$ cat config.mk
export PLATFORM = ihp-sg13g2
export DESIGN_NAME = mmcm_drp_sequencer
export DESIGN_NICKNAME = d
export VERILOG_FILES = /design/src/rtl/mmcm_drp_sequencer.sv
export SDC_FILE = /design/constraint.sdc
export NUM_CORES = 1
export LEC_CHECK = 0
export BUFFER_PORTS_ARGS = -buffer_cell sg13g2_buf_2
export CORE_ASPECT_RATIO = 0.5
export CORE_UTILIZATION = 38
export CTS_CLUSTER_SIZE = 4
export DETAILED_ROUTE_END_ITERATION = 6
export GPL_TIMING_DRIVEN = 0
export PLACE_DENSITY = 0.55
export SYNTH_ARGS = -nofsm -noshare
export SYNTH_HDL_FRONTEND = slang
export SYNTH_SLANG_ARGS = --single-unit
$ cat constraint.sdc
create_clock -name clk -period 1.65 [get_ports clk]
set_clock_uncertainty 0.05 [all_clocks]
set_input_delay 0.165 -clock clk [delete_from_list [all_inputs] [get_ports clk]]
set_output_delay 0.165 -clock clk [all_outputs]
set_load 0.05 [all_outputs]
$ cat src/rtl/mmcm_drp_sequencer.sv
// rtl/mmcm_drp_sequencer.sv - MMCM run-time reconfiguration through DRP with
// masked read-modify-write table, reset hold and lock-wait with timeouts.
module mmcm_drp_sequencer #(
  parameter int TBL_DEPTH    = 8,
  parameter int RST_SETTLE   = 4,
  parameter int DRDY_TIMEOUT = 64,
  parameter int LOCK_TIMEOUT = 65535
) (
  input  logic        clk,
  input  logic        resetn,
  input  logic        tbl_we,
  input  logic [2:0]  tbl_idx,
  input  logic [6:0]  tbl_addr,
  input  logic [15:0] tbl_mask,
  input  logic [15:0] tbl_data,
  input  logic [3:0]  num_entries,
  input  logic        start,
  output logic        busy,
  output logic        done,
  output logic [1:0]  err,
  output logic        locked_sync,
  output logic [6:0]  drp_daddr,
  output logic        drp_den,
  output logic        drp_dwe,
  output logic [15:0] drp_di,
  input  logic [15:0] drp_do,
  input  logic        drp_drdy,
  output logic        mmcm_rst,
  input  logic        mmcm_locked
);

  localparam int IDX_W = $clog2(TBL_DEPTH);
  localparam int RS_W  = $clog2(RST_SETTLE + 1);
  localparam int DT_W  = $clog2(DRDY_TIMEOUT + 1);
  localparam int LT_W  = $clog2(LOCK_TIMEOUT + 1);

  typedef enum logic [3:0] {
    IDLE, RST_HOLD, RD_REQ, RD_WAIT, WR_REQ, WR_WAIT, RELEASE, LOCK_WAIT, FINISH
  } state_t;

  state_t            state;
  logic [6:0]        addr_mem [TBL_DEPTH];
  logic [15:0]       mask_mem [TBL_DEPTH];
  logic [15:0]       data_mem [TBL_DEPTH];
  logic [IDX_W:0]    idx;
  logic [IDX_W:0]    n_q;
  logic [RS_W-1:0]   rs_cnt;
  logic [DT_W-1:0]   dt_cnt;
  logic [LT_W-1:0]   lt_cnt;
  logic              seen_low;
  logic              lock_meta;

  logic [IDX_W:0]    idx_nxt;
  logic [IDX_W:0]    n_clamp;
  logic [6:0]        cur_addr;
  logic [15:0]       cur_mask;
  logic [15:0]       cur_data;

  assign idx_nxt  = idx + (IDX_W+1)'(1);
  assign n_clamp  = (int'(num_entries) > TBL_DEPTH) ? (IDX_W+1)'(TBL_DEPTH)
                                                    : (IDX_W+1)'(num_entries);
  assign cur_addr = addr_mem[idx[IDX_W-1:0]];
  assign cur_mask = mask_mem[idx[IDX_W-1:0]];
  assign cur_data = data_mem[idx[IDX_W-1:0]];

  always_ff @(posedge clk) begin
    if (tbl_we && state == IDLE) begin
      addr_mem[tbl_idx] <= tbl_addr;
      mask_mem[tbl_idx] <= tbl_mask;
      data_mem[tbl_idx] <= tbl_data;
    end
  end

  always_ff @(posedge clk or negedge resetn) begin
    if (!resetn) begin
      lock_meta   <= 1'b0;
      locked_sync <= 1'b0;
    end else begin
      lock_meta   <= mmcm_locked;
      locked_sync <= lock_meta;
    end
  end

  always_ff @(posedge clk or negedge resetn) begin
    if (!resetn) begin
      state     <= IDLE;
      busy      <= 1'b0;
      done      <= 1'b0;
      err       <= 2'd0;
      drp_daddr <= 7'd0;
      drp_den   <= 1'b0;
      drp_dwe   <= 1'b0;
      drp_di    <= 16'd0;
      mmcm_rst  <= 1'b0;
      idx       <= '0;
      n_q       <= '0;
      rs_cnt    <= '0;
      dt_cnt    <= '0;
      lt_cnt    <= '0;
      seen_low  <= 1'b0;
    end else begin
      done    <= 1'b0;
      drp_den <= 1'b0;
      drp_dwe <= 1'b0;
      case (state)
        IDLE: if (start) begin
          state    <= RST_HOLD;
          busy     <= 1'b1;
          mmcm_rst <= 1'b1;
          err      <= 2'd0;
          rs_cnt   <= '0;
          idx      <= '0;
          n_q      <= n_clamp;
        end
        RST_HOLD: begin
          if (rs_cnt == RS_W'(RST_SETTLE - 1)) begin
            if (n_q == '0) begin
              state    <= RELEASE;
              mmcm_rst <= 1'b0;
              lt_cnt   <= '0;
              seen_low <= 1'b0;
            end else begin
              state     <= RD_REQ;
              drp_den   <= 1'b1;
              drp_daddr <= cur_addr;
            end
          end else begin
            rs_cnt <= rs_cnt + RS_W'(1);
          end
        end
        RD_REQ: begin
          state  <= RD_WAIT;
          dt_cnt <= DT_W'(1);
        end
        RD_WAIT: begin
          if (drp_drdy) begin
            state   <= WR_REQ;
            drp_den <= 1'b1;
            drp_dwe <= 1'b1;
            drp_di  <= (drp_do & cur_mask) | (cur_data & ~cur_mask);
          end else if (dt_cnt == DT_W'(DRDY_TIMEOUT - 1)) begin
            err      <= 2'd1;
            state    <= RELEASE;
            mmcm_rst <= 1'b0;
            lt_cnt   <= '0;
            seen_low <= 1'b0;
          end else begin
            dt_cnt <= dt_cnt + DT_W'(1);
          end
        end
        WR_REQ: begin
          state  <= WR_WAIT;
          dt_cnt <= DT_W'(1);
        end
        WR_WAIT: begin
          if (drp_drdy) begin
            if (idx_nxt == n_q) begin
              state    <= RELEASE;
              mmcm_rst <= 1'b0;
              lt_cnt   <= '0;
              seen_low <= 1'b0;
            end else begin
              idx       <= idx_nxt;
              state     <= RD_REQ;
              drp_den   <= 1'b1;
              drp_daddr <= addr_mem[idx_nxt[IDX_W-1:0]];
            end
          end else if (dt_cnt == DT_W'(DRDY_TIMEOUT - 1)) begin
            err      <= 2'd1;
            state    <= RELEASE;
            mmcm_rst <= 1'b0;
            lt_cnt   <= '0;
            seen_low <= 1'b0;
          end else begin
            dt_cnt <= dt_cnt + DT_W'(1);
          end
        end
        RELEASE: begin
          lt_cnt <= lt_cnt + LT_W'(1);
          if (err != 2'd0) begin
            state <= FINISH;
            done  <= 1'b1;
            busy  <= 1'b0;
          end else begin
            state <= LOCK_WAIT;
          end
        end
        // A high lock only counts once a low has been seen after release,
        // so the synchronizer's stale pre-reset value cannot end the wait.
        LOCK_WAIT: begin
          lt_cnt <= lt_cnt + LT_W'(1);
          if (!locked_sync) seen_low <= 1'b1;
          if (locked_sync && seen_low) begin
            state <= FINISH;
            done  <= 1'b1;
            busy  <= 1'b0;
          end else if (lt_cnt == LT_W'(LOCK_TIMEOUT - 1)) begin
            err   <= 2'd2;
            state <= FINISH;
            done  <= 1'b1;
            busy  <= 1'b0;
          end
        end
        FINISH: state <= IDLE;
        default: state <= IDLE;
      endcase
    end
  end

endmodule

==> flow_metrics.tcl, run 1 <==
set metrics [dict create \
    hold_violations 0 \
    drive_above_1_share_pct 18.3 \
    setup_viol 0 \
    die_w_um 459 \
    rsz0062_at_grt "true" \
    required_ns 1.81 \
    holdCritPathClass "input port to flop" \
    viasPerCell 5.98 \
    ys.flop_type "dfrbpq_1" \
    synth_comb_area_leader "multiplexers" \
    fin_tns_setup_ns 0 \
    numCtsBuffers 113 \
    grt_pass1_vias 12900 \
    syn_inst 1381 \
    num_vias 11900 \
    clk_latency_ns 0.33 \
    dieHeight_um 247 \
    final_cells 1983 \
    fin_nets 2052 \
    design.core.area_sq_um 88100 \
    status "finished, violations left" \
    ant_nets 0 \
    dieArea_sq_um 114000 \
    drt_iter0_markers 550 \
    maxCapViolCount 0 \
    gp_congestion 0.454 \
    io_pins 99 \
    htreeDepth 4 \
    grt_pass1_wl_mm 105 \
    first_pass_iters 4 \
    netlist-cell-type-count 39 \
    core.rowCount 55 \
    fin_crit_ns 1.60 \
    area_growth_pct 30.2 \
    dp.cells 1831 \
    synth_area_sq_um 34200 \
    crit_fanout 8 \
    initial_core_util_pct 38.8 \
    fin_area_sq_um 44500 \
    drv_slew 0 \
    drcViolationCount 0 \
    fin_crit_sh_pct 97.1 \
    wl_metal2_mm 36.7 \
    io_buffers 56 \
    clkTransAtPathRegs_ns 0.02 \
    grt_max_degree 17 \
    wl_metal3_mm 34.9 \
    total_power_mw 43.0 \
    powerDensity_nw_per_um2 965 \
    clockRootBuffer "buf_16" \
    peakVddDrop_mv 20.4 \
    worstMarginPinSlew_ns 0.301 \
    wl_per_cell_um 36.6 \
    fin_ws_ns 0.0484 \
    nWellTaps 0 \
    synth_seq_cells 383 \
    clock-sinks 383 \
    dpl.hpwl_mm 53.9 \
    synth_compound_area_share_pct 3.72 \
    routed_wl_mm 72.6 \
    dpl_cell_area_sq_um 37600 \
    arrival_ns 1.76 \
    yosysSeqAreaShare_pct 54.8 \
    crit_type "flop to flop" \
    synthMuxAreaShare_pct 28.4 \
    synth.avg_cell_area_sq_um 24.8 \
    antenna_found_initial 0 \
    track_usage_pct 8.27 \
    synth-simple-area-share_pct 5.94 \
    yosys.area_share.xor_xnor_pct 0.382 \
    fin_util_pct 50.5 \
    drv_fanout 1 \
    violations "max-fanout violations" \
    place_ws_ns -0.974 \
    diodes 0 \
    worstSetupStartpointType "flop" \
    p_leak_nw 3130 \
    synth_warnings 1 \
    clockBufferDepth 3 \
    cts_tree "done" \
    slew_headroom_pct 88.0 \
    gr-total-overflow 0 \
    fmax_mhz 624 \
    end_kind "flop" \
    whs_ns 0.0863 \
    wl_metal4_mm 1.11 \
]
-- report_power, final --
| part | internal, mW | switching [mW] |
|---|---|---|
| Sequential | 18.0 | 1.36 |
| Clock | 9.90 | 3.74 |
| Combinational | 5.91 | 4.02 |
-- cells in the mapped netlist, types with 2 or more instances --
library cell / n / area (sq um)
a21oi_1: 33 / 299
xor2_1: 3 / 43.5
mux4_1: 88 / 3350
and4_1: 3 / 43.5
xnor2_1: 6 / 87.1
buf_1: 61 / 443
dfrbpq_1: 383 / 18800
nand3b_1: 4 / 50.8
nand2b_1: 28 / 254
buf_4: 32 / 464
a22oi_1: 10 / 108
nand4_1: 6 / 65.3
a221oi_1: 5 / 72.6
buf_8: 29 / 684
nor3_1: 10 / 90.7
nor4_1: 2 / 21.8
inv_1: 25 / 136
nor2_2: 4 / 43.5
or2_1: 6 / 54.4
nor2b_1: 11 / 99.8
nand2_1: 71 / 515
mux2_1: 350 / 6350
nand3_1: 32 / 290
nor2_1: 29 / 210
buf_2: 33 / 299
o21ai_1: 76 / 689
a21o_1: 8 / 102
and2_1: 12 / 109
and3_1: 4 / 50.8
or4_1: 3 / 43.5
buf_16: 6 / 272
-- worst max-delay path: stages, from the launching register on --
cell	delay (ns)
dfrbpq_1	0.18
buf_8	0.08
buf_2	0.08
buf_4	0.13
buf_2	0.12
buf_8	0.10
buf_1	0.19
buf_4	0.24
mux4_1	0.20
mux2_1	0.12
-- state kept, by name, summed over array words and instances, names as in the netlist, 7 cells and up --
signal and cells:
mask_mem 128, addr_mem 56, dt_cnt 7, drp_di 16, data_mem 128, drp_daddr 7, lt_cnt 16
-- final cells by class --
class	count	area [sq um]
fillers	4614	43600
flip-flops and latches	383	18800
multi-input cells	810	13200
clock buffers	113	5130
repair buffers	182	2680
plain buffers	156	2370
tie cells	312	2260
inverters	26	145
clock inverters	1	5.44
-- repair_timing --
action / CTS / global route
setup buffers: 8 / 28
pin swaps: 11 / 10
endpoints found under the setup margin: 314 / 225
gates resized for setup: 160 / 52
endpoints found under the hold margin: 6 / 0
hold buffers: 7 / 0
-- placed cells by master, fill, tap and decap left out, types with 2 or more instances in the layout --
| master | n |
|---|---|
| buf_2 | 93 |
| buf_4 | 44 |
| a22oi_1 | 10 |
| o21ai_1 | 76 |
| and2_1 | 12 |
| nor2_1 | 29 |
| dfrbpq_2 | 3 |
| a221oi_1 | 5 |
| buf_8 | 62 |
| buf_16 | 140 |
| or2_1 | 6 |
| nor2_2 | 4 |
| nand3b_1 | 4 |
| a21oi_1 | 33 |
| nand2b_1 | 27 |
| and3_1 | 4 |
| and4_1 | 3 |
| dfrbpq_1 | 380 |
| mux4_1 | 88 |
| nand4_1 | 6 |
| nand2_1 | 64 |
| inv_2 | 2 |
| tiehi | 312 |
| nor3_1 | 10 |
| nor2b_1 | 10 |
| nand3_1 | 32 |
| nand2_2 | 8 |
| inv_1 | 25 |
| buf_1 | 105 |
| nor4_2 | 2 |
| mux2_1 | 350 |
| xor2_1 | 3 |
| a21o_1 | 8 |
| or4_1 | 3 |
| xnor2_1 | 6 |
| dlygate4sd3_1 | 7 |
-- cells by family (layout without fill, tap and decap cells) --
kind of cell,count (synthesis),after routing
other,1,312
and+or+nand+nor,231,231
muxes,438,438
DFF,383,383
buffers and inverters,187,478
AOI/OAI and AO/OA,132,132
xor gates and xnor gates,9,9
-- path summary, 6_finish.rpt --
path	endpoint	depth (start not counted)	startpoint	slack, ns
worst max-delay path	drp_daddr[1]	9	idx[2]	0.05
worst min-delay path	mask_mem[7][10]	2	tbl_mask[10]	0.09
worst max register to register	drp_daddr[1]	9	idx[2]	0.05
worst min register to register	locked_sync	0	lock_meta	0.14
max in group asynchronous	lt_cnt[14]	5	resetn	0.42
min in group asynchronous	idx[1]	2	resetn	0.33
-- per-layer routing --
metal,global-route usage [%],vias up,part of all wire (%)
Metal1,-,6272,-
Metal2,18.6,5476,50
Metal3,14.7,112,48
Metal4,0,0,1.5
Metal5,0,-,0
No activity file was read; power rests on OpenSTA's default activity.
==> run 2: changes to the inputs <==
--- a/config.mk
+++ b/config.mk
@@ -11,7 +11,7 @@
 export CTS_CLUSTER_SIZE = 4
 export DETAILED_ROUTE_END_ITERATION = 6
 export GPL_TIMING_DRIVEN = 0
-export PLACE_DENSITY = 0.55
+export PLACE_DENSITY = 0.61
 export SYNTH_ARGS = -nofsm -noshare
 export SYNTH_HDL_FRONTEND = slang
 export SYNTH_SLANG_ARGS = --single-unit
==> run 2 against run 1 <==
Compared with the run above:
- the flow still finishes with violations (max-fanout violations)
- first-iteration DRC count is 12% lower
- register-to-register slack hardly changed
- largest power group unchanged
- clock power hardly changed
==> flow_metrics.tcl, run 2 (synthesis gave the netlist of run 1 again) <==
set metrics [dict create \
    status "finished, violations left" \
    crit_type "flop to flop" \
    holdCritPathClass "input port to flop" \
    drv_slew 0 \
    fin_util_pct 50.7 \
    drcViolationCount 0 \
    violations "max-fanout violations" \
    htreeDepth 4 \
    clock-sinks 383 \
    slew_headroom_pct 84.0 \
    dpl.hpwl_mm 52.4 \
    area_growth_pct 30.5 \
    dieArea_sq_um 114000 \
    drv_fanout 1 \
    end_kind "flop" \
    p_leak_nw 3130 \
    grt_max_degree 17 \
    first_pass_iters 4 \
    core.rowCount 55 \
    io_buffers 56 \
    gr-total-overflow 0 \
    setup_viol 0 \
    track_usage_pct 8.15 \
    clkTransAtPathRegs_ns 0.02 \
    worstSetupStartpointType "flop" \
    grt_pass1_vias 12800 \
    hold_violations 0 \
    peakVddDrop_mv 9.78 \
    fin_crit_sh_pct 97.5 \
    wl_per_cell_um 35.9 \
    clk_latency_ns 0.32 \
    die_w_um 459 \
    powerDensity_nw_per_um2 962 \
    grt_pass1_wl_mm 104 \
    io_pins 99 \
    clockBufferDepth 3 \
    drt_iter0_markers 484 \
    fin_crit_ns 1.61 \
    numCtsBuffers 113 \
    routed_wl_mm 71.7 \
    arrival_ns 1.77 \
    num_vias 11900 \
    rsz0062_at_grt "true" \
    required_ns 1.81 \
    diodes 0 \
    viasPerCell 5.99 \
    maxCapViolCount 0 \
    holdPathStages 5 \
    crit_fanout 6 \
    fmax_mhz 622 \
    ant_nets 0 \
    gp_congestion 0.444 \
    wl_metal3_mm 32.9 \
    clockRootBuffer "buf_16" \
    worstRegToRegCells 13 \
    wl_metal2_mm 37.0 \
    wl_metal4_mm 1.58 \
    design.core.area_sq_um 88100 \
    whs_ns 0.0839 \
    reg_top3 "data_mem: 128 flops, mask_mem: 128 flops, addr_mem: 56 flops" \
    rrSetupSlack_ns 0.04 \
    final_common_cell "dfrbpq_1" \
    initial_core_util_pct 38.8 \
    drive_above_1_share_pct 18.2 \
    dp.cells 1831 \
    final_cells 1994 \
    nWellTaps 0 \
    dieHeight_um 247 \
    antenna_found_initial 0 \
    mostFrequentLayoutCells "dfrbpq_1 (382), mux2_1 (350), tiehi (312), buf_16 (139), buf_1 (104)" \
    worstMarginPinSlew_ns 0.400 \
    cts_tree "done" \
    fin_nets 2063 \
    total_power_mw 43.0 \
]
## run 2: cell types whose count changed in the layout (fill, tap and decap cells not counted), moves of 2 or more
cell	previous run	this run
dlygate4sd3_1	7	16
buf_4	44	49
nand2_1	64	67
nand2_2	8	5
buf_8	62	60
dfrbpq_1	380	382
dfrbpq_2	3	1
## run 2: timing repair
action	4_1_cts	5_1_grt
endpoints found under the setup margin	329	153
pin swaps	8	5
hold buffers	7	9
hold endpoints to repair	6	25
resized for setup	160	52
setup buffers	18	20
## run 2: area by class of cell
type / instances / area (sq um)
plain buffers: 158 / 2370
clock buffers: 113 / 5130
clock inverters: 1 / 5.44
fillers: 4623 / 43500
inverters: 26 / 147
multi-input cells: 810 / 13200
flip-flops and latches: 383 / 18800
tie cells: 312 / 2260
repair buffers: 191 / 2810
## run 2: power by group
group,total (mW),internal [mW],switching (mW)
Combinational,9.95,5.91,4.04
Sequential,19.4,18.0,1.38
Clock,13.6,9.90,3.73
## run 2: critical path, stage by stage (launching register included)
cell and delay, ns:
dfrbpq_1 0.17, buf_8 0.09, nor4_2 0.17, buf_8 0.13, nand2_2 0.05, nor2_2 0.09
and3_1 0.15, buf_8 0.09, buf_16 0.07, buf_16 0.07, buf_16 0.06, buf_16 0.07
buf_1 0.07, mux2_1 0.16
## run 2: final timing paths
check / endpoint / from
worst min register to register: locked_sync / lock_meta
worst min-delay path: drp_di[6] / drp_do[6]
worst max register to register: data_mem[6][13] / state[3]
max in group asynchronous: rs_cnt[2] / resetn
worst max-delay path: data_mem[6][13] / state[3]
min in group asynchronous: err[1] / resetn
## run 2: metal layers
layer	share of wire, %	track usage, %	vias to the layer above
Metal1	-	-	6287
Metal2	52	19.0	5478
Metal3	46	14.0	169
Metal4	2.2	0.0220	4
Metal5	0.15	0	-
## run 2: metrics by stage
stage / setup WS (ns) / TNS, ns / instance area (sq um)
final: 0.0419 / 0 / 44700
after global routing: -0.0101 / -0.0264 / 44700
after CTS: -0.0360 / -0.129 / 43900
after detailed placement: -1.03 / -132.14 / 37600
after global placement: -0.120 / -1.11 / 37000
after floorplan: 0.300 / 0 / 36500
==> run 3: changes to the inputs <==
--- a/config.mk
+++ b/config.mk
@@ -11,7 +11,7 @@
 export CTS_CLUSTER_SIZE = 4
 export DETAILED_ROUTE_END_ITERATION = 6
 export GPL_TIMING_DRIVEN = 0
-export PLACE_DENSITY = 0.61
+export PLACE_DENSITY = 0.57
 export SYNTH_ARGS = -nofsm -noshare
 export SYNTH_HDL_FRONTEND = slang
 export SYNTH_SLANG_ARGS = --single-unit
==> constraint.sdc (replaced) <==
create_clock -name clk -period 1.7 [get_ports clk]
set_clock_uncertainty 0.05 [all_clocks]
set_input_delay 0.17 -clock clk [delete_from_list [all_inputs] [get_ports clk]]
set_output_delay 0.17 -clock clk [all_outputs]
set_load 0.05 [all_outputs]
==> run 3 against run 2 <==
Compared with the run above:
- largest cell class unchanged
- cell count decreased by 1.4%
- setup slack improved by 0.045 ns
- combinational power is 4.7% lower
- sequential share of layout area is 0.79 points higher
- utilization decreased by 0.93 points
- register-to-register slack improved by 0.04 ns
- die area is the same
- the flow still finishes with violations (max-fanout violations)
- via count is 1.7% lower
- clock power barely moved
- worst hold slack improved by 0.0033 ns
- wire length down 0.25%
- final area fell by 1.8%
==> flow_metrics.tcl, run 3 (synthesis gave the netlist of run 1 again) <==
set metrics [dict create \
    gp_congestion 0.459 \
    routed_wl_mm 71.5 \
    holdPathStages 2 \
    cts_tree "done" \
    drt_iter0_markers 494 \
    arrival_ns 1.76 \
    htreeDepth 4 \
    ant_nets 0 \
    n_fill_cell 4644 \
    numCtsBuffers 113 \
    clock-sinks 383 \
    wl_metal4_um 802 \
    grt_pass1_wl_mm 104 \
    drv_slew 0 \
    critPathMaxStageDelay_ns 0.29 \
    grt_pass1_vias 12900 \
    setup_viol 0 \
    whs_ns 0.0872 \
    core.rowCount 55 \
    viasPerCell 5.97 \
    fin_nets 2035 \
    powerDensity_nw_per_um2 948 \
    worstMarginPinSlew_ns 0.429 \
    wl_metal2_mm 36.5 \
    clk_latency_ns 0.33 \
    fmax_mhz 620 \
    initial_core_util_pct 38.8 \
    mostFrequentLayoutCells "dfrbpq_1 (381), mux2_1 (350), tiehi (312), buf_16 (128), buf_2 (102)" \
    clkTransAtPathRegs_ns 0.02 \
    dieHeight_um 247 \
    top_layer_used "Metal4" \
    violations "max-fanout violations" \
    drcViolationCount 0 \
    clockRootBuffer "buf_16" \
    end_kind "flop" \
    final_cells 1966 \
    design.core.area_sq_um 88100 \
    final_common_cell "dfrbpq_1" \
    drv_fanout 1 \
    area_growth_pct 28.1 \
    die_w_um 459 \
    drive_above_1_share_pct 17.6 \
    crit_type "flop to flop" \
    crit_fanout 8 \
    fin_util_pct 49.8 \
    nWellTaps 0 \
    diodes 0 \
    first_pass_iters 4 \
    dp.cells 1833 \
    hold_violations 0 \
    cp_cell_sequence "buf_8, buf_4, buf_2, buf_4, mux4_1, mux2_1, o21ai_1, o21ai_1" \
    holdCritPathClass "input port to flop" \
    worstSetupStartpointType "flop" \
    antenna_found_initial 0 \
    reg_top3 "data_mem: 128 flops, mask_mem: 128 flops, addr_mem: 56 flops" \
    wl_per_cell_um 36.4 \
    fin_crit_ns 1.61 \
    num_vias 11700 \
    status "finished, violations left" \
    wl_metal3_mm 34.2 \
    slew_headroom_pct 82.9 \
    rrSetupSlack_ns 0.09 \
    maxCapViolCount 0 \
    rsz0062_at_grt "false" \
    worstRegToRegCells 8 \
    io_buffers 56 \
    clockBufferDepth 3 \
    peakVddDrop_mv 18.5 \
    grt_max_degree 17 \
    fin_crit_sh_pct 94.9 \
    io_pins 99 \
    dieArea_sq_um 114000 \
    gr-total-overflow 0 \
    p_leak_nw 3160 \
    cp_slowest_cell "mux4_1" \
    dpl.hpwl_mm 53.2 \
    track_usage_pct 8.18 \
    required_ns 1.85 \
]
-- run 3: through the flow --
step	TNS [ns]	power (mW)	worst slack (ns)	instance area, sq um
final	0	41.5	0.0865	43800
after global routing	0	43.1	0.000347	43800
after CTS	0	41.6	0.00724	43700
after detailed placement	-114.53	28.0	-0.967	37600
after global placement	-0.302	27.6	-0.108	37000
after floorplan	0	25.6	0.350	36500
-- run 3: what timing repair did --
action,CTS,global route
pin swaps,6,5
setup endpoints to repair,308,180
endpoints found under the hold margin,6,0
setup buffers,5,8
hold buffers,8,0
gates resized for setup,136,25
-- run 3: path summary, 6_finish.rpt --
path                                  end   startpoint
max reg2reg                     drp_di[8]       idx[0]
min                        mask_mem[7][0]  tbl_mask[0]
max                             drp_di[8]       idx[0]
min reg2reg                   locked_sync    lock_meta
min in group asynchronous       drp_di[0]       resetn
max in group asynchronous            busy       resetn
-- run 3: final cells by class --
type,count,area [sq um],share of cell area [%]
sequential,383,18800,42.8
multi-input combinational,810,13100,30.0
clock buffer,113,5130,11.7
tie,312,2260,5.16
buffer,159,2210,5.04
timing repair buffer,162,2180,4.97
inverter,26,145,0.331
clock inverter,1,5.44,0.0124
-- run 3: critical path: cells and delay by family, from the launching register on --
| family | cells | cell delay, ns |
|---|---|---|
| AO/OA/AOI/OAI | 2 | 0.24 |
| buffers and inverters | 4 | 0.58 |
| flip-flops | 1 | 0.18 |
| multiplexers | 2 | 0.43 |
-- run 3: per-layer routing --
layer   track usage [%]  vias to the layer above
Metal3             14.3                      109
Metal5                0                        -
Metal4           0.0220                        0
Metal1                -                     6219
Metal2             18.7                     5407
-- run 3: where the power goes --
| part | internal (mW) | switching [mW] |
|---|---|---|
| Sequential | 17.5 | 1.31 |
| Combinational | 5.61 | 3.87 |
| Clock | 9.61 | 3.66 |
